===== config.mk =====
export PLATFORM = asap7
export DESIGN_NAME = serial_tx
export DESIGN_NICKNAME = d
export VERILOG_FILES = /design/src/rtl/serial_pkg.sv /design/src/rtl/serial_tx_baud_counter.sv /design/src/rtl/serial_tx.sv
export SDC_FILE = /design/constraint.sdc
export NUM_CORES = 1
export LEC_CHECK = 0
export ABC_AREA = 0
export BUFFER_PORTS_ARGS = -buffer_cell BUFx2_ASAP7_75t_R
export CAP_MARGIN = 5
export CORE_ASPECT_RATIO = 1.5
export CORE_MARGIN = 2
export CORE_UTILIZATION = 58
export CORNER = BC
export CTS_BUF_LIST = BUFx16f_ASAP7_75t_R
export DETAILED_ROUTE_END_ITERATION = 8
export GPL_TIMING_DRIVEN = 1
export HOLD_SLACK_MARGIN = 3.0
export PLACE_DENSITY = 0.9
export SLEW_MARGIN = 20
export SYNTH_ARGS = -nofsm -noshare
export SYNTH_HDL_FRONTEND = slang
export SYNTH_HIERARCHICAL = 1
export SYNTH_MINIMUM_KEEP_SIZE = 0
export SYNTH_SLANG_ARGS = --single-unit

===== constraint.sdc =====
# times in ps, capacitances in fF
create_clock -name clk -period 310 [get_ports clk]
set_clock_uncertainty 20 [all_clocks]
set_input_delay 93 -clock clk [delete_from_list [all_inputs] [get_ports clk]]
set_output_delay 93 -clock clk [all_outputs]
set_load 2 [all_outputs]

===== src/rtl/serial_pkg.sv =====
// Shared definitions for the serial TX/RX path: state encoding, default line rate,
// bit-time helpers and frame-length constants.
package serial_pkg;

    typedef enum logic [2:0] {
        SERIAL_IDLE   = 3'd0,
        SERIAL_START  = 3'd1,
        SERIAL_DATA   = 3'd2,
        SERIAL_PARITY = 3'd3,
        SERIAL_STOP   = 3'd4
    } serial_state_e;

    localparam int unsigned SERIAL_CLK_FREQ  = 50_000_000;
    localparam int unsigned SERIAL_BAUD_RATE = 115_200;

    // Frame lengths in bit times: start + 8 data (+ parity) + stop.
    localparam int unsigned SERIAL_FRAME_BITS_8E1 = 11;
    localparam int unsigned SERIAL_FRAME_BITS_8N1 = 10;

    function automatic int unsigned serial_bit_ticks(input int unsigned clk_freq,
                                                     input int unsigned baud_rate);
        return clk_freq / baud_rate;
    endfunction

    function automatic int unsigned serial_frame_cycles(input int unsigned frame_bits,
                                                        input int unsigned bit_ticks);
        return frame_bits * bit_ticks;
    endfunction

    localparam int unsigned SERIAL_BIT_TICKS =
        serial_bit_ticks(SERIAL_CLK_FREQ, SERIAL_BAUD_RATE);

endpackage


===== src/rtl/serial_tx_baud_counter.sv =====
// Bit-time counter: counts 0..BIT_TICKS-1 and pulses bit_end on the last count.
// Shared between the serial transmitter and receiver.
module baud_counter #(
    parameter int unsigned BIT_TICKS = 434
) (
    input  logic clk,
    input  logic rst,
    input  logic clear,
    output logic bit_end
);

    localparam int unsigned CW = (BIT_TICKS > 1) ? $clog2(BIT_TICKS) : 1;
    localparam logic [CW-1:0] LAST = CW'(BIT_TICKS - 1);

    logic [CW-1:0] r_count;

    always_ff @(posedge clk) begin
        if (rst || clear) begin
            r_count <= '0;
        end else if (r_count == LAST) begin
            r_count <= '0;
        end else begin
            r_count <= r_count + 1'b1;
        end
    end

    assign bit_end = (r_count == LAST);

endmodule


===== src/rtl/serial_tx.sv =====
// RS-232 transmitter: start, 8 data bits LSB first, optional even parity, one stop bit.
// Define SERIAL_TX_PARITY_EN for an 8E1 frame; default build sends 8N1.
module serial_tx
    import serial_pkg::*;
#(
    parameter int unsigned CLK_FREQ  = SERIAL_CLK_FREQ,
    parameter int unsigned BAUD_RATE = SERIAL_BAUD_RATE
) (
    input  logic       clk,
    input  logic       rst,
    input  logic [7:0] data,
    input  logic       data_valid,
    output logic       data_ready,
    input  logic       cts,
    output logic       tx,
    output logic       busy
);

    localparam int unsigned BIT_TICKS = serial_bit_ticks(CLK_FREQ, BAUD_RATE);

    serial_state_e r_state;
    logic [7:0]    r_data;
    logic [2:0]    r_bit_idx;
    logic          r_tx;
    logic          r_busy;
`ifdef SERIAL_TX_PARITY_EN
    logic          r_parity;
`endif

    logic       w_bit_end;
    logic       w_accept;
    logic       w_clear;
    logic [2:0] w_next_idx;

    assign data_ready = !rst && (r_state == SERIAL_IDLE) && cts;
    assign w_accept   = data_valid && data_ready;
    assign w_next_idx = r_bit_idx + 3'd1;
    // Holding the counter clear through IDLE means it starts at 0 on the accept edge.
    assign w_clear    = (r_state == SERIAL_IDLE);

    baud_counter #(
        .BIT_TICKS (BIT_TICKS)
    ) u_baud (
        .clk     (clk),
        .rst     (rst),
        .clear   (w_clear),
        .bit_end (w_bit_end)
    );

    always_ff @(posedge clk) begin
        if (rst) begin
            r_state   <= SERIAL_IDLE;
            r_data    <= '0;
            r_bit_idx <= '0;
            r_tx      <= 1'b1;
            r_busy    <= 1'b0;
`ifdef SERIAL_TX_PARITY_EN
            r_parity  <= 1'b0;
`endif
        end else begin
            case (r_state)
                SERIAL_IDLE: begin
                    r_tx <= 1'b1;
                    if (w_accept) begin
                        r_data    <= data;
`ifdef SERIAL_TX_PARITY_EN
                        r_parity  <= ^data;
`endif
                        r_bit_idx <= '0;
                        r_tx      <= 1'b0;
                        r_busy    <= 1'b1;
                        r_state   <= SERIAL_START;
                    end
                end
                SERIAL_START: begin
                    if (w_bit_end) begin
                        r_tx    <= r_data[0];
                        r_state <= SERIAL_DATA;
                    end
                end
                SERIAL_DATA: begin
                    if (w_bit_end) begin
                        if (r_bit_idx == 3'd7) begin
`ifdef SERIAL_TX_PARITY_EN
                            r_tx    <= r_parity;
                            r_state <= SERIAL_PARITY;
`else
                            r_tx    <= 1'b1;
                            r_state <= SERIAL_STOP;
`endif
                        end else begin
                            r_bit_idx <= w_next_idx;
                            r_tx      <= r_data[w_next_idx];
                        end
                    end
                end
`ifdef SERIAL_TX_PARITY_EN
                SERIAL_PARITY: begin
                    if (w_bit_end) begin
                        r_tx    <= 1'b1;
                        r_state <= SERIAL_STOP;
                    end
                end
`endif
                SERIAL_STOP: begin
                    r_tx <= 1'b1;
                    if (w_bit_end) begin
                        r_busy  <= 1'b0;
                        r_state <= SERIAL_IDLE;
                    end
                end
                default: begin
                    r_tx    <= 1'b1;
                    r_busy  <= 1'b0;
                    r_state <= SERIAL_IDLE;
                end
            endcase
        end
    end

    assign tx   = r_tx;
    assign busy = r_busy;

endmodule


# Word-level counts from Yosys, hierarchy flattened
# Cells that the tools add are included.
# word_totals
elab_cells	55
output_inout_bits	3
register_bits	25
inputBits	12
# op_classes
n_reduce_logical	14
bitwise	1
muxes	20
addsub	2
eq_ne	11
magnitude_cmp	1
# op_table
op	count
2-to-1 mux 3 bit	8
case mux 3 bit (4 select lines)	1
adder 9 x 1 -> 9 bit (second input constant)	1
== test 9 bit (second input constant)	1
2-to-1 mux 1 bit	7
== test 3 bit (second input constant)	2
!= test 2 x 1 -> 1 bit (second input constant)	3
!= test 2 bit (second input constant)	3
case mux 1 bit (3 select lines)	2
case mux 3 bit (2 select lines)	1
AND reduction 5 bit	1
less-than comparator 3 x 4 -> 1 bit (second input constant)	1
AND reduction 2 bit	2
AND reduction 4 bit	1
OR reduction 2 bit	2
adder 3 x 1 -> 3 bit (second input constant)	1
binary-select mux 1 bit (select 3 bit)	1
== test 3 x 1 -> 1 bit (second input constant)	1
== test 3 x 2 -> 1 bit (second input constant)	1
logical AND 1 bit	3
zero test 3 bit	1
AND reduction 3 bit	1
nonzero test 2 bit	1
zero test 1 bit	1
2 further kinds	2

# Depth between registers and ports, before layout
# Gate-level depths: netlist of the first run.
# logic_depth
depth_word	6
ltp_mapped	7
mapped_depth_nobuf	6

# Modules after synthesis
# The synthesis of the first run kept the hierarchy.
# modules_own_cells
module	area_per_inst_um2	n_inst	cells_each	seq_area_each_um2
serial_tx	13.093	1	103	4.666
baud_counter	6.576	1	44	2.624

# Worst setup path before layout of the first run
# Ideal clock, no wire load.
# synth_path
path_type	input to output
start	input rst
end	output data_ready
required_ps	197.0
path_buffers	2
slack_ps	27.1
cell_stages	4
arrival_time_ps	169.9
cell_sequence	BUFx2 INVx1 BUFx2 AND3x1
# synth_via
elab_chain_len	3
# synth_lines
element	line	text
start, declared	serial_tx.sv:10	input logic rst,
zero test 1 bit	serial_tx.sv:35	assign data_ready = !rst && (r_state == SERIAL_IDLE) && cts;
logical AND 1 bit (2 in series)	serial_tx.sv:35	
end, declared	serial_tx.sv:13	output logic data_ready,
# Every way passes these cells.

# Worst setup path in the final report of the first run
# Same ends and word-level chain as after synthesis.

==> out/results.ini, run 1 <==
[outcome]
status=complete, no violations

[detailed_routing]
avgViaCountPerCell=6.42
drtIter0Drc=22
drt_wl_total_um=325
drc_errors=0
vias=1328
dr.pass1.iters=3
wl_per_cell_um=1.57
antenna_left=0

[cts]
cts_setup_buffers=0
cts.path.max_buffers=2
cts_buffers=3
cts_tree=done
htreeDepth=1
cts_resized=0
cts_root_buf=BUFx16f
insertion_delay_ps=30
clkTransAtPathRegs_ps=9
holdBufCountCts=0
cts.sinks=25

[synth]
synth_area_leaders=DFFHQNx1 37%, OA211x2 6.5%, NAND2x1 5.8%, NOR3x1 4.1%, NOR2x1 4.0%
yosysWarnings=33
syn_inst=147
netlist_area_um2=19.7
synth-simple-area-share=0.305
synth-compound-area-share=0.194
synth_xor_area_frac=0.0408
synth_top_area_frac=0.371
syn_nets=159
synth_cell_types=35
syn_area_per_cell_um2=0.134
yosysSeqAreaShare=0.371
synth-seq-cells=25
synth_comb_area_leader=simple AND/OR/NAND/NOR gates
synthAdderAreaFrac=0
synth_top_area_cell=DFFHQNx1

[timing]
period_needed_ps=273
holdWs_ps=24.1
rsz0062_at_grt=no
finalCritPeriodShare=0.881
tightest_slew_ps=64.4
finalHoldViolCount=0
final.setup.tns_ps=0
fmax_mhz=3660
setup_violations=0
drv_slew=0
max_slew_margin=0.799

[cells_and_area]
diodes=0
drive_gt1_frac=0.325
post-route-util=0.713
syn_to_final_growth_pct=14.9
seqCellArea_um2=7.29
multi_input_area_um2=10.6
fillers=160
fin_nets=170

[floorplanning]
row_count=25
io_pins=15
start_util=0.620
die-area_um2=97.4
design.core.area_um2=31.7
die_h_um=11.1
die_w_um=8.75

[power_and_ir_drop]
ir_worst_vdd_uv=7480
p_leak_nw=13.3
power_density_nw_per_um2=14200

[global_routing]
overflow=0
grt_pass1_vias=1254
grt_pass1_wl_um=546
grt_start_max_net_pins=22
grtUsageTotal=0.0413

[setup_path]
crit_fanout=9
crit_required_ps=197
start_kind=primary input
path_class=primary input to output pin
crit_arrival_ps=160
endpoint_kind=output pin

[worst_hold_path]
hold_class=flip-flop to flip-flop

[place]
port_buffers=14
gp_congestion=0.510
place_hpwl_um=244

[flow_run]
max_cap_violations=0

## per-layer routing
metal | GRT usage | vias to the layer above | part of all wire | routed length (um)
M7 | 0 | - | 0 | 0
M6 | 0 | 0 | 0 | 0
M5 | 0.0125 | 0 | 0.025 | 8
M4 | 0.0220 | 10 | 0.12 | 39
M3 | 0.0851 | 77 | 0.50 | 162
M2 | 0.0808 | 708 | 0.35 | 114
M1 | - | 533 | - | -
## cells by family (layout without fill, tap and decap cells)
kind of cell	Yosys count	in the layout
flops	25	25
xor+xnor	5	5
compound gates	31	31
buf+inv	27	37
simple gates	59	59
## power breakdown
part / internal [mW] / leakage (nW) / switching [mW]
registers: 0.127 / 4.07 / 0.00436
clock network: 0.117 / 1.30 / 0.0474
logic: 0.0132 / 7.94 / 0.0115
## flip-flops by register name, summed over array words and instances, names as in the netlist
register / flops
u_baud/r_count: 9
busy: 1
r_bit_idx: 3
r_data: 8
r_state: 3
tx: 1
## area by class of cell
type,instances,area share
Timing Repair Buffer,16,0.0529
Tap cell,50,0.0645
Inverter,17,0.0335
Multi-Input combinational cell,95,0.470
Clock buffer,4,0.0568
Sequential cell,25,0.323
## final timing paths
| path | to | from | slack [ps] | cells after the start |
|---|---|---|---|---|
| worst max register to register | r_bit_idx[2] | u_baud/r_count[1] | 65 | 6 |
| worst min-delay path | busy | busy | 24 | 1 |
| worst max-delay path | data_ready | rst | 37 | 4 |
| worst min register to register | busy | busy | 24 | 1 |
## synthesized netlist by cell type (all sizes together)
cell type  count
OR2            2
OR3            4
AO31           1
AND3           8
NAND2         14
AOI21          3
DFFHQN        25
BUF           10
INV           17
OR4            6
AOI221         1
XNOR2          4
OR5            3
NAND3          1
AO221          1
AND2           1
NOR2          10
AOI211         1
OAI21          2
OA211         11
NOR3           5
OA21           5
AO21           4
OA31           1
AND4           5
AO32           1
XOR2           1
## metrics by stage
step                cells  setup slack [ps]  power, mW  instance area (um2)
finish                207              36.9      0.321                 22.6
detailed placement    203              36.9      0.159                 21.3
floorplan             147              27.1      0.155                 19.7
global route          207              34.8      0.326                 22.6
global placement      203              38.2      0.159                 21.3
CTS                   207              36.7      0.322                 22.6
## layout by cell type (no fill, tap or decap), drive strengths merged, types with 2 or more instances in the layout
cell,instances
NOR2,10
AND3,8
AND4,5
OA211,11
NAND2,14
OA21,5
AO21,4
OAI21,2
OR4,6
DFFHQN,25
OR5,3
OR3,4
BUF,20
XNOR2,4
OR2,2
NOR3,5
AOI21,3
INV,17
## critical path, cell delays in order
cell,delay (ps)
BUFx2,20
INVx1,13
AND3x1,18
BUFx2,15
(Power assumes the default switching activity.)
==> run 2: changes to the inputs <==
- CORE_UTILIZATION: 58 -> 63
- CTS_CLUSTER_SIZE: default -> 10
- PLACE_DENSITY: 0.9 -> 0.95
- clock period: 310 -> 330 ps (I/O delays scaled with it)
==> run 2 against run 1 <==
Cell count down 0.97%. Utilization increased by 5.4 points. Count of clock-buffer cells in the layout down 1. Sequential power is 6% lower. Critical path depth unchanged. First-iteration DRC count rose to 3.0 times the previous value. Power is 15% lower. Via count rose by 0.75%. Largest cell class unchanged.
==> out/results.ini, run 2 (synthesized netlist as in run 1, its figures left out) <==
[timing]
finalCritPeriodShare=0.868
tightest_slew_ps=65.3  ; +0.945 ps
final.setup.tns_ps=0  ; unchanged
setup_violations=0  ; unchanged
setup_ws_ps=43.5  ; +6.54 ps
max_slew_margin=0.796  ; -0.00295
period_needed_ps=287
rsz0062_at_grt=no
fmax_mhz=3490
drv_slew=0  ; unchanged
finalHoldViolCount=0  ; unchanged

[cells_and_area]
top_register=u_baud/r_count
largest_register_ffs=9  ; unchanged
fin_nets=170  ; unchanged
drive_gt1_frac=0.318  ; -0.00637
instances_no_fill=205  ; -0.97%
final_cell_mix=25 x DFFHQNx1, 17 x INVx1, 14 x BUFx2
diodes=0  ; unchanged
reg_top3=u_baud/r_count: 9 flops, r_data: 8 flops
syn_to_final_growth_pct=13.2
final_common_cell=DFFHQNx1

[power_and_ir_drop]
ir_worst_vdd_uv=5340  ; -29%
p_leak_nw=13.0  ; -2.3%
power_density_nw_per_um2=12200  ; -14%

[setup_path]
worstRegToRegCells=6  ; unchanged
crit_arrival_ps=168  ; +7 ps
endpoint_kind=output pin
crit_fanout=9  ; unchanged
path_class=primary input to output pin
r2r_start=u_baud/r_count[1]
start_kind=primary input
crit_required_ps=211  ; +14 ps
r2r_setup_slack_ps=87  ; +22 ps
r2r_end=r_bit_idx[2]

[floorplanning]
row_count=24  ; -4.0%
io_pins=15  ; unchanged
die-area_um2=92.8  ; -4.7%
start_util=0.677  ; +0.0570
design.core.area_um2=29.0  ; -8.4%
die_w_um=8.56  ; -2.2%
die_h_um=10.8  ; -2.6%

[worst_hold_path]
hold_class=flip-flop to flip-flop
holdPathStages=1  ; unchanged
min_from=busy
min_to=busy

[cts]
holdBufCountCts=0  ; unchanged
clkTransAtPathRegs_ps=9  ; about the same
cts.sinks=25  ; unchanged
cts_root_buf=BUFx16f
cts_setup_buffers=0  ; unchanged
htreeDepth=1  ; unchanged
cts_resized=0  ; unchanged
cts_tree=done
cts.path.max_buffers=2  ; unchanged
cts_buffers=3  ; unchanged
insertion_delay_ps=29  ; about the same

[global_routing]
grt_start_max_net_pins=22  ; unchanged
grtUsageTotal=0.0437  ; +0.00232
grt_pass1_vias=1234  ; -1.6%
overflow=0  ; unchanged
grt_pass1_wl_um=554  ; +1.5%

[place]
place_hpwl_um=242  ; -0.70%
port_buffers=14  ; unchanged
dpl_worst_slack_ps=43.5  ; +6.53 ps
dp.cells=201  ; -0.99%
gp_congestion=0.510  ; about the same

[detailed_routing]
wl_per_cell_um=1.67  ; +6.3%
antenna_left=0  ; unchanged
drtIter0Drc=65  ; +200%
drt_wl_total_um=342  ; +5.2%
dr.pass1.iters=2  ; -1
drt-m2-wl_um=123  ; +7.9%
avgViaCountPerCell=6.53  ; +1.7%
drc_errors=0  ; unchanged
vias=1338  ; +0.75%
route.m3.wl_um=176  ; +8.6%
wl_m4_um=29  ; -26%

[flow_run]
max_cap_violations=0  ; unchanged

[outcome]
status=complete, no violations

## run 2: cell count changes in the layout (fill, tap and decap cells not counted)
| cell | delta |
|---|---|
| BUFx16f | -1 |
| INVx1 | +1 |
## run 2: layer usage
layer / GRT usage / vias to the layer above / part of all wire
M6: 0 / 0 / 0
M7: 0 / - / 0
M4: 0.0174 / 11 / 0.085
M5: 0.0179 / 0 / 0.035
M3: 0.0909 / 76 / 0.51
M1: - / 533 / -
M2: 0.0845 / 718 / 0.36
## run 2: worst max-delay path by stage
stage | start | to | slack [ps] | cells past startpoint
6_report | rst | data_ready | 43 | 4
5_1_grt | rst | data_ready | 41 | 4
4_1_cts | rst | data_ready | 43 | 4
3_5_place_dp | rst | data_ready | 43 | 4
3_3_place_gp | rst | data_ready | 46 | 4
2_1_floorplan | rst | data_ready | 35 | 4
## run 2: critical path, cell delays in order
cell	delay [ps]
BUFx2	20
INVx1	13
AND3x1	19
BUFx2	15
## run 2: through the flow
| step | cell area (um2) | utilization | power, mW | hold WS [ps] |
|---|---|---|---|---|
| 2_1_floorplan | 19.7 | - | 0.146 | 20.6 |
| 3_3_place_gp | 21.3 | 0.732 | 0.149 | 24.5 |
| 3_5_place_dp | 21.3 | 0.732 | 0.150 | 25.0 |
| 4_1_cts | 22.3 | 0.767 | 0.274 | 25.5 |
| 5_1_grt | 22.3 | 0.767 | 0.277 | 27.2 |
| 6_report | 22.3 | 0.767 | 0.273 | 26.4 |
## run 2: power breakdown
group          switching, mW  internal, mW  total, mW
clock                 0.0416        0.0838      0.125
combinational         0.0111        0.0124     0.0235
sequential           0.00411         0.120      0.124
## run 2: layout make-up
type,count,area (um2)
repair buffers,16,1.20
clock buffers,3,0.962
well taps,48,1.40
fillers,132,6.78
flip-flops and latches,25,7.29
multi-input cells,95,10.6
clock inverters,1,0.0437
inverters,17,0.758
==> run 3: changes to the inputs <==
- CTS_BUF_LIST: BUFx16f_ASAP7_75t_R -> default
==> run 3 against run 2 <==
Clock power down 60%. Sequential share of layout area rose by 1.1 points. Count of clock-buffer cells in the layout grew 1. Worst setup slack improved by 0.30 ps. Combinational power hardly changed. Highest routed layer unchanged. Largest power group is now sequential cells. Largest cell class unchanged. Flip-flop and latch count did not move.
==> out/results.ini, run 3 (synthesized netlist as in run 1, its figures left out) <==
[timing]
finalCritPeriodShare=0.867  ; -0.000924
final.setup.tns_ps=0  ; unchanged
tightest_slew_ps=65.2  ; -0.188 ps
max_slew_margin=0.796  ; about the same
setup_ws_ps=43.8  ; +0.305 ps
setup_violations=0  ; unchanged
fmax_mhz=3490  ; +0.11%
finalHoldViolCount=0  ; unchanged
rsz0062_at_grt=no
period_needed_ps=286  ; -0.305 ps
drv_slew=0  ; unchanged

[detailed_routing]
dr.pass1.iters=2  ; unchanged
drtIter0Drc=50  ; -23%
wl_per_cell_um=1.56  ; -6.4%
vias=1309  ; -2.2%
wl_m4_um=25  ; -14%
drc_errors=0  ; unchanged
drt-m2-wl_um=122  ; -0.81%
avgViaCountPerCell=6.39  ; -2.2%
antenna_left=0  ; unchanged
route.m3.wl_um=158  ; -10%
drt_wl_total_um=320  ; -6.4%

[floorplanning]
row_count=24  ; unchanged
die_h_um=10.8  ; unchanged
die-area_um2=92.8  ; unchanged
die_w_um=8.56  ; unchanged
start_util=0.677  ; unchanged
io_pins=15  ; unchanged
design.core.area_um2=29.0  ; unchanged

[global_routing]
grt_start_max_net_pins=22  ; unchanged
grt_pass1_vias=1196  ; -3.1%
grtUsageTotal=0.0415  ; -0.00220
overflow=0  ; unchanged
grt_pass1_wl_um=524  ; -5.4%

[setup_path]
worstRegToRegCells=6  ; unchanged
path_class=flip-flop to output pin
r2r_end=r_bit_idx[2]
crit_arrival_ps=167  ; about the same
crit_fanout=9  ; unchanged
r2r_setup_slack_ps=86  ; about the same
endpoint_kind=output pin
start_kind=flip-flop
crit_required_ps=211  ; about the same
r2r_start=u_baud/r_count[1]

[cells_and_area]
final_area_um2=21.5  ; -3.2%
drive_gt1_frac=0.325  ; +0.00637
fin_nets=170  ; unchanged
instances_no_fill=205  ; unchanged
fillers=139  ; +5.3%
reg_top3=u_baud/r_count: 9 flops, r_data: 8 flops
diodes=0  ; unchanged
syn_to_final_growth_pct=9.56
top_register=u_baud/r_count
final_cell_mix=25 x DFFHQNx1, 18 x BUFx2, 16 x INVx1
largest_register_ffs=9  ; unchanged
final_common_cell=DFFHQNx1

[cts]
cts_setup_buffers=0  ; unchanged
cts.sinks=25  ; unchanged
cts_buffers=3  ; unchanged
cts_root_buf=BUFx2
clkTransAtPathRegs_ps=30  ; +22 ps
htreeDepth=1  ; unchanged
insertion_delay_ps=37  ; +7 ps
cts.path.max_buffers=2  ; unchanged
cts_tree=done
cts_resized=0  ; unchanged
holdBufCountCts=0  ; unchanged

[place]
post_dp_cell_area_um2=21.3  ; unchanged
dpl_worst_slack_ps=43.5  ; unchanged
port_buffers=14  ; unchanged
place_hpwl_um=242  ; unchanged
gp_congestion=0.510  ; unchanged
dp.cells=201  ; unchanged

[power_and_ir_drop]
ir_worst_vdd_uv=3080  ; -42%
power_density_nw_per_um2=9100  ; -26%
p_leak_nw=12.2  ; -6.3%

[worst_hold_path]
hold_class=flip-flop to flip-flop
min_from=busy
holdPathStages=1  ; unchanged
min_to=busy

[flow_run]
max_cap_violations=0  ; unchanged

[outcome]
status=complete, no violations

==> run 3: cell types whose count changed in the layout (fill, tap and decap cells not counted) <==
| cell | previous run | this run |
|---|---|---|
| BUFx16f | 3 | 0 |
| INVx1 | 17 | 16 |
| BUFx2 | 14 | 18 |
==> run 3: worst max-delay path: stages (launching register included) <==
cell	delay, ps
DFFHQNx1	66
AND3x2	31
AND3x1	18
BUFx2	15
==> run 3: worst max path at each step <==
stage / from / end / slack [ps] / depth (start not counted)
6_report: r_state[1] / data_ready / 44 / 3
5_1_grt: r_state[1] / data_ready / 38 / 3
4_1_cts: rst / data_ready / 43 / 4
3_3_place_gp: rst / data_ready / 46 / 4
2_1_floorplan: rst / data_ready / 35 / 4
3_5_place_dp: rst / data_ready / 43 / 4
==> run 3: where the power goes <==
group          internal, mW  switching, mW
registers             0.118        0.00408
clock network        0.0163         0.0343
logic                0.0124         0.0109
==> run 3: cell type report <==
| class | count | area [um2] | area share |
|---|---|---|---|
| timing repair buffer | 16 | 1.20 | 0.0555 |
| tap | 48 | 1.40 | 0.0650 |
| inverter | 17 | 0.758 | 0.0352 |
| sequential | 25 | 7.29 | 0.338 |
| clock buffer | 4 | 0.292 | 0.0135 |
| multi-input combinational | 95 | 10.6 | 0.493 |
==> run 3: routing by layer <==
metal  share of wire  vias to the layer above  GRT usage
M7                 0                        -          0
M6                 0                        0          0
M5             0.041                        0     0.0188
M4             0.078                       11     0.0174
M3              0.49                       61     0.0814
M2              0.38                      704     0.0838
M1                 -                      533          -
==> run 3: per-stage QoR <==
step / hold WS, ps / utilization / total power, mW
after floorplan: 20.6 / - / 0.146
after global placement: 24.5 / 0.732 / 0.149
after detailed placement: 25.0 / 0.732 / 0.150
after CTS: 26.8 / 0.742 / 0.196
after global routing: 29.1 / 0.742 / 0.201
final: 27.9 / 0.742 / 0.196
